`src/rtl/alu_issue_ctrl.sv`:
```
// Issue controller for the combinational 32-bit ALU: request handshake in, registered ALU drive, captured response out.
// Optional sticky overflow flag built when ALU_ISSUE_STICKY_EN is defined.
module alu_issue_ctrl #(
  parameter int BUS_WIDTH = 32,
  parameter int CNT_WIDTH = 16
) (
  input  logic                 clk,
  input  logic                 rst,
  input  logic                 req_valid,
  output logic                 req_ready,
  input  logic [3:0]           req_opcode,
  input  logic [BUS_WIDTH-1:0] req_a,
  input  logic [BUS_WIDTH-1:0] req_b,
  output logic [3:0]           alu_opcode,
  output logic [BUS_WIDTH-1:0] alu_num_0,
  output logic [BUS_WIDTH-1:0] alu_num_1,
  input  logic [BUS_WIDTH-1:0] alu_num_out,
  input  logic                 alu_over,
  input  logic                 alu_zero,
  input  logic                 alu_greater,
  input  logic                 alu_equal,
  output logic                 rsp_valid,
  input  logic                 rsp_ready,
  output logic [BUS_WIDTH-1:0] rsp_data,
  output logic [3:0]           rsp_flags,
  output logic                 rsp_err,
  output logic [CNT_WIDTH-1:0] op_count
`ifdef ALU_ISSUE_STICKY_EN
  ,
  input  logic                 sticky_clr,
  output logic                 sticky_over
`endif
);

  typedef enum logic [1:0] {IDLE, EXEC, RESP} state_t;

  state_t                 state_q, state_d;
  logic [3:0]             alu_opcode_q, alu_opcode_d;
  logic [BUS_WIDTH-1:0]   num_0_q, num_0_d;
  logic [BUS_WIDTH-1:0]   num_1_q, num_1_d;
  logic                   err_q, err_d;
  logic [BUS_WIDTH-1:0]   rsp_data_q, rsp_data_d;
  logic [3:0]             rsp_flags_q, rsp_flags_d;
  logic                   rsp_err_q, rsp_err_d;
  logic [CNT_WIDTH-1:0]   op_count_q, op_count_d;
  logic                   legal_op;
  logic                   rsp_fire;

  always_comb begin
    case (req_opcode)
      4'b0000, 4'b0001, 4'b0010, 4'b0100, 4'b1000, 4'b0011: legal_op = 1'b1;
      default:                                              legal_op = 1'b0;
    endcase
  end

  assign rsp_fire = (state_q == RESP) && rsp_ready;

  always_comb begin
    state_d      = state_q;
    alu_opcode_d = alu_opcode_q;
    num_0_d      = num_0_q;
    num_1_d      = num_1_q;
    err_d        = err_q;
    rsp_data_d   = rsp_data_q;
    rsp_flags_d  = rsp_flags_q;
    rsp_err_d    = rsp_err_q;
    op_count_d   = op_count_q;
    case (state_q)
      IDLE: begin
        if (req_valid) begin
          num_0_d      = req_a;
          num_1_d      = req_b;
          // Illegal codes still exercise the ALU, but as NUL.
          alu_opcode_d = legal_op ? req_opcode : 4'b0000;
          err_d        = ~legal_op;
          state_d      = EXEC;
        end
      end
      EXEC: begin
        rsp_data_d   = alu_num_out;
        rsp_flags_d  = {alu_over, alu_zero, alu_greater, alu_equal};
        rsp_err_d    = err_q;
        alu_opcode_d = 4'b0000;
        state_d      = RESP;
      end
      RESP: begin
        if (rsp_ready) begin
          op_count_d = op_count_q + 1'b1;
          state_d    = IDLE;
        end
      end
      default: state_d = IDLE;
    endcase
  end

  always_ff @(posedge clk) begin
    if (rst) begin
      state_q      <= IDLE;
      alu_opcode_q <= '0;
      num_0_q      <= '0;
      num_1_q      <= '0;
      err_q        <= 1'b0;
      rsp_data_q   <= '0;
      rsp_flags_q  <= '0;
      rsp_err_q    <= 1'b0;
      op_count_q   <= '0;
    end else begin
      state_q      <= state_d;
      alu_opcode_q <= alu_opcode_d;
      num_0_q      <= num_0_d;
      num_1_q      <= num_1_d;
      err_q        <= err_d;
      rsp_data_q   <= rsp_data_d;
      rsp_flags_q  <= rsp_flags_d;
      rsp_err_q    <= rsp_err_d;
      op_count_q   <= op_count_d;
    end
  end

`ifdef ALU_ISSUE_STICKY_EN
  logic sticky_over_q, sticky_over_d;

  // A set on the handshake overrides a simultaneous clear.
  always_comb begin
    sticky_over_d = sticky_over_q;
    if (sticky_clr)
      sticky_over_d = 1'b0;
    if (rsp_fire && rsp_flags_q[3])
      sticky_over_d = 1'b1;
  end

  always_ff @(posedge clk) begin
    if (rst)
      sticky_over_q <= 1'b0;
    else
      sticky_over_q <= sticky_over_d;
  end

  assign sticky_over = sticky_over_q;
`else
  logic unused_fire;
  assign unused_fire = rsp_fire;
`endif

  assign req_ready  = (state_q == IDLE);
  assign rsp_valid  = (state_q == RESP);
  assign alu_opcode = alu_opcode_q;
  assign alu_num_0  = num_0_q;
  assign alu_num_1  = num_1_q;
  assign rsp_data   = rsp_data_q;
  assign rsp_flags  = rsp_flags_q;
  assign rsp_err    = rsp_err_q;
  assign op_count   = op_count_q;

endmodule

```
`config.mk`:
```
export PLATFORM = ihp-sg13g2
export DESIGN_NAME = alu_issue_ctrl
export DESIGN_NICKNAME = d
export VERILOG_FILES = /design/src/rtl/alu_issue_ctrl.sv
export SDC_FILE = /design/constraint.sdc
export NUM_CORES = 1
export LEC_CHECK = 0
export BUFFER_PORTS_ARGS = -buffer_cell sg13g2_buf_2
export CORE_MARGIN = 30
export CORE_UTILIZATION = 25
export CTS_CLUSTER_SIZE = 5
export DETAILED_ROUTE_END_ITERATION = 6
export PLACE_DENSITY = 0.57
export SETUP_SLACK_MARGIN = 0.05
export SYNTH_ARGS = -nofsm -noshare
export SYNTH_HDL_FRONTEND = slang
export SYNTH_SLANG_ARGS = --single-unit
```
`constraint.sdc`:
```
create_clock -name clk -period 1.3 [get_ports clk]
set_input_delay 0.195 -clock clk [delete_from_list [all_inputs] [get_ports clk]]
set_output_delay 0.195 -clock clk [all_outputs]
set_load 0.005 [all_outputs]
```
==> impl_results.md, run 1 <==
- Synthesized flop and latch total: 124
- Dpl cell area: about 13000 um^2
- Post-synth top area share: between 60% and 70%
- Vias in the first global route: ~5700
- Drt wl/cell: roughly 27 um
- DR iter-0 viols: 230
- Largest net degree at the start of global routing: 17
- Filler instances: about 2400
- P_leak: about 1500 nW
- Max Cap Violations: 0
- Rows: between 50 and 60
- Relative slew slack: 91.0%
- Failing checks: max-fanout violations
- Synthesized area per cell: approximately 17 um^2
- DRC: 0
- Die H: 258 um
- CTS buffer count: 49
- CP required: 1530 ps
- All-layer global routing usage: 5.79%
- Layout cell share with drive strength beyond 1: 27.5%
- Most frequent cells in the layout: 243 x buf_2, 210 x nand2_1, 124 x dfrbpq_1, 124 x tiehi, 109 x a21oi_1
- RSZ-0062 raised after global routing: false
- Final setup TNS: 0 ps
- CTS Buffer Depth: 3
- Clk sink count: 124
- CTS tree: built
- Top cells by area, synth: dfrbpq_1 62%, nand2_1 16%, a21oi_1 10%
- Grt Metal4 use: 0.0652%
- Initial core utilization: approximately a quarter
- Hold Path Class: in2reg
- Routed vias: 5328
- Worst Hold Margin: 20.7 ps
- Synth warn: 1
- Count of nets after finishing: 1206
- Most frequent CP cell: or4_1
- Die area: 66500 um^2
- Gr busiest metal: Metal2
- Setup Skew: roughly 14 ps
- Final max-slew violation count: 0
- Synthesized area: roughly 9800 um^2
- Reg clk slew, reported paths: roughly 20 ps
- Inserted Diodes: 0
- Final instance area: 16200 um^2
- Bufs and invs on worst path: 1
- Synth Instances: 565
- Die width: about 260 um
- Placer Congestion: between 0.5 and 0.6
- Max-fanout violation count: 1
- CP arrival: 1400 ps
- CP Class: reg2reg
- Pwr Density: between 700 and 800 nW/um^2
- Period utilisation layout: about 90%
- # Taps: 0
- Grt total ovfl: 0
- Count of port buffers added during placement: 230
- Worst-case vdd ir drop: roughly 20 mV
- Synth Flop Type: dfrbpq_1
- Metal3 Use GR: 9.53%
- DR pass1 iterations: 4
- Status: complete, but fails checks
- CP top delay family: simple AND/OR/NAND/NOR gates
- Startpoint Class: flop
- Antenna-violating nets left: 0
- Commonest non-fill, non-tap cell in the layout: buf_2
- Critical path, cell by cell: nand3b_1 > or4_1 > buf_2 > or4_1 > a21oi_1
- Max incr delay on CP: 260 ps
- I/O pins: 231
- Core area: 38800 um^2
- Hold path cells: 3
- Final HPWL DP: 22.8 mm
- WP depth: 5
- Cell taking the most area after synthesis: dfrbpq_1
- Final WL: 29.4 mm
- Crit path max fanout: 8
- FMAX: 857 MHz
- Seq/Total Area, Yosys: 62.0%
- First-pass GRT wire length: approximately 43 mm
- Library cells used by synthesis: 27
- Worst-skew pair later-pin latency: 370 ps
- Final setup fails: 0
- Slowest CP cell: or4_1
- Worst Reg2Reg Path Length in Cells: 5
- GRT Metal2 Usage: 14.0%
- Period minus WS final: between 1000 and 1500 ps
- Finished Core Util: between 40% and 50%
- Post-CTS setup buffers: 0
- Synth-to-Final Area Change: 65.2%
- CTS root buf: buf_8
- Vias per inst: roughly 4.8
- Final Hold Fails: 0
- Worst Max-Slew Pin Slew: 226 ps
- H-tree level count: 5
- Type of destination of the critical path: flop
- Initial antenna violation count: 0
-- power breakdown --
part	switching [W]	internal, W
registers	0.0000571	0.00540
clock network	0.00146	0.00365
logic	0.000408	0.000473
-- worst min-delay path: cells and delay by family --
kind / cells / cell delay (ps)
and+or+nand+nor: 1 / 30
AOI/OAI and AO/OA: 1 / 50
buffers and inverters: 1 / 60
-- kinds of logic after synthesis --
group                     Yosys count  share of synthesized area [%]
AOI/OAI and AO/OA                 120                           11.2
DFF                               124                           62.0
muxes                               2                          0.371
and+or+nand+nor                   262                           20.7
other                               1                         0.0741
buffers and inverters              48                           4.43
xor gates and xnor gates            8                           1.19
-- through the flow --
step           std cells  worst slack (ps)  total power, W
3_3_place_gp         948              98.7         0.00619
3_5_place_dp         948              85.7         0.00620
2_1_floorplan        688               288         0.00578
5_1_grt             1100              51.2          0.0119
6_report            1100               133          0.0114
4_1_cts             1097              93.3          0.0116
-- layout make-up --
class	instances	area [um^2]	share of cell area [%]
Clock inverter	4	21.8	0.135
Multi-Input combinational cell	392	3280	20.3
Tie cell	124	900	5.56
Timing Repair Buffer	399	4360	26.9
Clock buffer	49	1500	9.30
Sequential cell	124	6070	37.5
Inverter	8	43.5	0.269
-- metal layers --
| metal | wire (um) | share of wire [%] |
|---|---|---|
| Metal5 | 0 | 0 |
| Metal4 | 475 | 1.6 |
| Metal3 | 13400 | 45 |
| Metal2 | 15600 | 53 |
-- timing repair --
item / 4_1_cts / 5_1_grt
setup endpoints to repair: 0 / 14
hold endpoints to repair: 96 / 3
resized for setup: 0 / 1
hold buffers: 96 / 3
-- flip-flops by register name, indices dropped and copies added (netlist names) --
signal	cells
alu_num_0	32
alu_num_1	32
rsp_data	32
op_count	16
alu_opcode	4
rsp_flags	4
state_q	2
err_q	1
rsp_err	1
-- path summary, 6_finish.rpt --
path              startpoint            to  slack (ps)
max               state_q[0]  op_count[12]         130
min          alu_num_out[27]  rsp_data[27]          20
max reg2reg       state_q[0]  op_count[12]         130
min reg2reg     rsp_flags[2]  rsp_flags[2]         290
-- synthesized netlist by cell type (4+ instances only) --
master,count
nand2_1,210
dfrbpq_1,124
a21oi_1,109
buf_1,23
nor2_1,21
buf_2,11
inv_1,8
o21ai_1,8
xnor2_1,7
nand4_1,6
buf_8,4
nor2b_1,4
Power figures use the tool's default switching activity.
==> run 2, diff against run 1 <==
Settings changed: CORE_UTILIZATION 25 to 50, PLACE_DENSITY 0.57 to 0.93, SLEW_MARGIN set to 10.
==> run 2 against run 1 <==
The run still ends with max-fanout violations unresolved. Final area fell by 4.9%. Clock skew barely moved. Global-route usage rose by 5.5 points. Power rose by 0.66%. Die area fell by 40%. Flip-flop and latch count did not move. Non-clock buffer count fell by 46. Utilization rose by 39 points. Worst setup slack got worse by 58 ps. Critical endpoint is now alu_num_0[7]. Largest cell class unchanged. Largest power group unchanged. Highest routed layer is now Metal5.
==> impl_results.md, run 2 (same netlist as run 1, synthesis figures left out) <==
- Status: complete, but fails checks
- Failing checks: max-fanout violations
- Count of port buffers added during placement: 230 (unchanged)
- Final setup fails: 0 (unchanged)
- Reg2Reg Setup Slack: 70 ps (-60 ps)
- CP arrival: 1440 ps (+40 ps)
- RSZ-0062 raised after global routing: true
- Hold path cells: 3 (unchanged)
- Max incr delay on CP: 210 ps (-50 ps)
- Routed vias: 6218 (+17%)
- First-pass GRT wire length: 48.2 mm (+13%)
- Largest net degree at the start of global routing: 17 (unchanged)
- FMAX: 816 MHz (-4.7%)
- Psw: 0.00209 W (+8.5%)
- DR iter-0 viols: 537 (+130%)
- Critical path, cell by cell: nor2_2 > and2_1 > buf_8 > buf_2 > buf_1 > nand2_1 > a21oi_1
- DR pass1 iterations: 5 (+1)
- CTS buffer count: 49 (unchanged)
- Worst-skew pair later-pin latency: 370 ps (about the same)
- Commonest non-fill, non-tap cell in the layout: buf_2
- Core area: 19000 um^2 (-51%)
- Count of nets after finishing: 1160 (-3.8%)
- Most frequent cells in the layout: 238 x buf_2, 210 x nand2_1, 124 x dfrbpq_1, 124 x tiehi, 108 x a21oi_1
- Net Sw Frac: 18.1% (+1.3 points)
- Max-fanout violation count: 1 (unchanged)
- Critical R2R Capture: alu_num_0[7]
- Pwr Density: 749 nW/um^2 (+5.8%)
- Grt total ovfl: 0 (unchanged)
- Clk pwr share: 45.2% (+0.6 points)
- Worst Reg2Reg Path Length in Cells: 7 (+2)
- Worst Max-Slew Pin Slew: 231 ps (+4.39 ps)
- H-tree level count: 5 (unchanged)
- Final Hold Fails: 0 (unchanged)
- Final WL: 35.8 mm (+22%)
- Antenna-violating nets left: 0 (unchanged)
- Vias in the first global route: 5827 (+1.7%)
- # Taps: 0 (unchanged)
- Drt wl/cell: 34.0 um (+27%)
- DRC: 0 (unchanged)
- Layout cell share with drive strength beyond 1: 28.2% (+0.72 points)
- Combinational power share: 7.3% (-0.4 points)
- Crit path max fanout: 8 (unchanged)
- CP Class: reg2reg
- Min-delay src: req_a[10]
- Vias per inst: 5.90 (+22%)
- Worst Hold Margin: 12.4 ps (-8.35 ps)
- Final setup TNS: 0 ps (unchanged)
- CTS tree: built
- I/O pins: 231 (unchanged)
- CTS Buffer Depth: 3 (unchanged)
- Period utilisation layout: 94.3% (+4.5 points)
- Synth-to-Final Area Change: 57.1%
- P_leak: 376 nW (-75%)
- Max Cap Violations: 0 (unchanged)
- Type of destination of the critical path: flop
- Start of the worst register-to-register path: state_q[0]
- Die width: 200 um (-22%)
- Filler instances: 662 (-72%)
- Sequential power share: 47.5% (-0.2 points)
- Worst-case vdd ir drop: 9.32 mV (-52%)
- Relative slew slack: 90.8% (-0.18 points)
- Final HPWL DP: 23.1 mm (+1.3%)
- Slowest CP cell: dfrbpq_1
- Placer Congestion: 0.593 (+5.6%)
- CP required: 1520 ps (about the same)
- Finished Core Util: 81.0% (+39 points)
- All-layer global routing usage: 11.3% (+5.5 points)
- Hold Path Sink: alu_num_0[10]
- Final max-slew violation count: 0 (unchanged)
- Reg clk slew, reported paths: 30 ps (about the same)
- P_int: 0.00944 W (-0.92%)
- CTS root buf: buf_8
- Die H: 200 um (-22%)
- Inserted Diodes: 0 (unchanged)
- Setup Skew: 14.2 ps (+0.458 ps)
- Hold Path Class: in2reg
- Rows: 36 (-31%)
- Initial antenna violation count: 0 (unchanged)
- Startpoint Class: flop
- Initial core utilization: 51.5% (+26 points)
- Die area: 40000 um^2 (-40%)
- Clk sink count: 124 (unchanged)
- Period minus WS final: 1230 ps (+58.1 ps)
[run 2: worst max-delay path by stage]
stage,startpoint,endpoint,slack (ps),cells after the start
finish,state_q[0],alu_num_0[7],70,7
global route,state_q[0],alu_num_0[7],20,7
CTS,state_q[0],alu_num_1[27],60,7
detailed placement,state_q[0],alu_num_1[28],120,7
global placement,rsp_ready,op_count[8],150,6
floorplan,op_count[3],op_count[13],290,5
[run 2: cell type report]
cell class	instances	area, um^2	area share (%)
Multi-Input combinational cell	392	3290	21.4
Clock inverter	4	21.8	0.141
Tie cell	124	900	5.85
Timing Repair Buffer	353	3550	23.1
Inverter	8	43.5	0.283
Sequential cell	124	6070	39.5
Clock buffer	49	1500	9.77
[run 2: critical path, delay by kind of cell, from the launching register on]
family	cells	cell delay, ps
AND/OR/NAND/NOR	3	400
flip-flops	1	210
AO/OA/AOI/OAI	1	150
buffers and inverters	3	310
[run 2: metrics by stage]
| step | std cells | power (W) | area [um^2] | worst slack (ps) |
|---|---|---|---|---|
| after floorplan | 688 | 0.00578 | 10700 | 288 |
| after CTS | 1043 | 0.0114 | 15200 | 64.3 |
| after global placement | 943 | 0.00613 | 12900 | 148 |
| after detailed placement | 945 | 0.00616 | 12900 | 117 |
| after global routing | 1054 | 0.0118 | 15400 | 21.1 |
| final | 1054 | 0.0115 | 15400 | 74.7 |
[run 2: power by group through the flow]
stage	logic, W	registers (W)	clock network [W]
6_report	0.000847	0.00547	0.00520
5_1_grt	0.000914	0.00548	0.00541
4_1_cts	0.000769	0.00546	0.00513
3_5_place_dp	0.000663	0.00550	0
3_3_place_gp	0.000636	0.00549	0
2_1_floorplan	0.000293	0.00549	0
[run 2: metal layers]
metal	wire [um]	GRT usage (%)
Metal2	19200	31.3
Metal3	13300	14.6
Metal4	3380	1.14
Metal5	17	0
[run 2: repair_timing]
action / in CTS / in global routing
hold endpoints to repair: 45 / 11
setup buffers: 0 / 0
hold buffers: 45 / 11
gates resized for setup: 0 / 6
endpoints found under the setup margin: 0 / 35
==> run 3, diff against run 2 <==
Settings changed: REMOVE_ABC_BUFFERS set to 1.
==> run 3 against run 2 <==
Largest power group unchanged. First-iteration DRC count down 20%. Power down 0.78%. Combinational power down 5.4%. Global-route usage down 0.63 points. The flow still finishes with violations (max-fanout violations). Sequential share of layout area up 0.43 points. Critical endpoint is now op_count[10]. Clock skew down 5.2 ps. Clock-buffer cell count unchanged. Non-clock buffer count down 10.
==> impl_results.md, run 3 (same netlist as run 1, synthesis figures left out) <==
- Setup crit end: op_count[10]
- Layout cell share with drive strength beyond 1: 28.4% (+0.17 points)
- Initial antenna violation count: 0 (unchanged)
- First-pass GRT wire length: 46.1 mm (-4.4%)
- Bufs and invs on worst path: 1 (-2)
- Start of the worst register-to-register path: op_count[1]
- DRC: 0 (unchanged)
- Final setup TNS: 0 ps (unchanged)
- Die width: 200 um (unchanged)
- Reg clk slew, reported paths: 20 ps (about the same)
- H-tree level count: 5 (unchanged)
- FMAX: 840 MHz (+2.9%)
- I/O pins: 231 (unchanged)
- Filler instances: 686 (+3.6%)
- Type of destination of the critical path: flop
- CP required: 1520 ps (about the same)
- Slowest CP cell: or4_1
- CP Class: reg2reg
- Synth-to-Final Area Change: 55.4%
- Status: complete, but fails checks
- Initial core utilization: 51.5% (unchanged)
- CP top delay family: simple AND/OR/NAND/NOR gates
- Area of the multi-input gates: 3280 um^2 (-0.22%)
- Die area: 40000 um^2 (unchanged)
- CTS buffer count: 49 (unchanged)
- DR iter-0 viols: 431 (-20%)
- Final max-slew violation count: 0 (unchanged)
- CTS tree: built
- Worst Hold Margin: 14.4 ps (+2.02 ps)
- Max incr delay on CP: 250 ps (+40 ps)
- Layout Cells excl Fill: 1044 (-0.95%)
- Total power: 0.0114 W (-0.78%)
- P_leak: 376 nW (about the same)
- Routed vias: 5818 (-6.4%)
- Clk sink count: 124 (unchanged)
- Critical Path Source: op_count[1]
- Commonest non-fill, non-tap cell in the layout: buf_2
- Setup Skew: 8.96 ps (-5.22 ps)
- # Taps: 0 (unchanged)
- Drt wl/cell: 31.1 um (-8.6%)
- Reg2Reg Setup Slack: 110 ps (+30 ps)
- Antenna-violating nets left: 0 (unchanged)
- Die H: 200 um (unchanged)
- Vias per inst: 5.57 (-5.5%)
- Min-delay src: req_a[27]
- RSZ-0062 raised after global routing: true
- Critical R2R Capture: op_count[10]
- Failing checks: max-fanout violations
- DR pass1 iterations: 5 (unchanged)
- Placer Congestion: 0.591 (-0.37%)
- Worst-case vdd ir drop: 17.5 mV (+87%)
- Period minus WS final: 1190 ps (-34.4 ps)
- Final HPWL DP: 22.2 mm (-3.8%)
- Period utilisation layout: 91.6% (-2.6 points)
- Most frequent cells in the layout: 239 x buf_2, 209 x nand2_1, 124 x dfrbpq_1, 124 x tiehi, 109 x a21oi_1
- Hold Path Class: in2reg
- Max-fanout violation count: 1 (unchanged)
- Rows: 36 (unchanged)
- Largest net degree at the start of global routing: 17 (unchanged)
- Crit path max fanout: 6 (-2)
- CP arrival: 1410 ps (-30 ps)
- Sequential cell area: 6070 um^2 (unchanged)
- Vias in the first global route: 5706 (-2.1%)
- Critical path, cell by cell: nand4_1 > or4_1 > buf_1 > or3_1 > a21oi_1
- Worst Reg2Reg Path Length in Cells: 5 (-2)
- All-layer global routing usage: 10.6% (-0.63 points)
- Core area: 19000 um^2 (unchanged)
- Final WL: 32.4 mm (-9.5%)
- Count of nets after finishing: 1150 (-0.86%)
- CTS Buffer Depth: 3 (unchanged)
- Final setup fails: 0 (unchanged)
- Inserted Diodes: 0 (unchanged)
- Worst-skew pair later-pin latency: 360 ps (about the same)
- Count of port buffers added during placement: 230 (unchanged)
- Grt total ovfl: 0 (unchanged)
- Relative slew slack: 90.2% (-0.57 points)
- CTS root buf: buf_8
- Final Hold Fails: 0 (unchanged)
- Worst Max-Slew Pin Slew: 245 ps (+14.2 ps)
- Startpoint Class: flop
- Max Cap Violations: 0 (unchanged)
- Pwr Density: 751 nW/um^2 (+0.31%)
- WP depth: 5 (-2)
- Cells after DPL: 944 (-0.11%)
run 3: worst min path at each step:
| stage | to | slack, ps | cells after the start |
|---|---|---|---|
| after floorplan | alu_num_0[0] | 250 | 1 |
| after global placement | alu_num_0[17] | 280 | 2 |
| after detailed placement | rsp_data[18] | 290 | 2 |
| after CTS | alu_num_0[20] | 0.003 | 3 |
| after global routing | rsp_flags[2] | 0.03 | 3 |
| final | alu_num_0[27] | 10 | 3 |
run 3: area by class of cell:
type	instances	share of cell area, %
clock buffers	49	9.88
multi-input cells	392	21.6
repair buffers	343	22.3
tie cells	124	5.91
clock inverters	4	0.143
inverters	8	0.286
flip-flops and latches	124	39.9
run 3: worst min-delay path, cell delays in order:
cell	delay, ps
buf_2	60
nand2_1	30
a21oi_1	50
run 3: power by group:
part | total [W] | switching (W) | internal [W]
sequential | 0.00547 | 0.0000681 | 0.00540
combinational | 0.000801 | 0.000429 | 0.000372
clock | 0.00517 | 0.00152 | 0.00365
run 3: timing repair:
item / 4_1_cts / 5_1_grt
endpoints found under the setup margin: 0 / 7
setup buffers: 0 / 2
resized for setup: 0 / 2
hold buffers: 45 / 0
hold endpoints to repair: 45 / 0
run 3: per-layer routing:
metal | global-route usage [%] | up-vias | routed length, um
Metal3 | 14.2 | 314 | 12300
Metal1 | - | 2788 | -
Metal5 | 0 | - | 12
Metal2 | 28.9 | 2710 | 17700
Metal4 | 1.23 | 6 | 2390
run 3: metrics by stage:
stage / setup slack [ps] / area, um^2 / util (%)
2_1_floorplan: -223 / 10300 / -
3_3_place_gp: 174 / 12900 / 68.0
3_5_place_dp: 101 / 12900 / 68.1
4_1_cts: 96.5 / 15200 / 80.0
5_1_grt: 31.1 / 15200 / 80.1
6_report: 109 / 15200 / 80.1
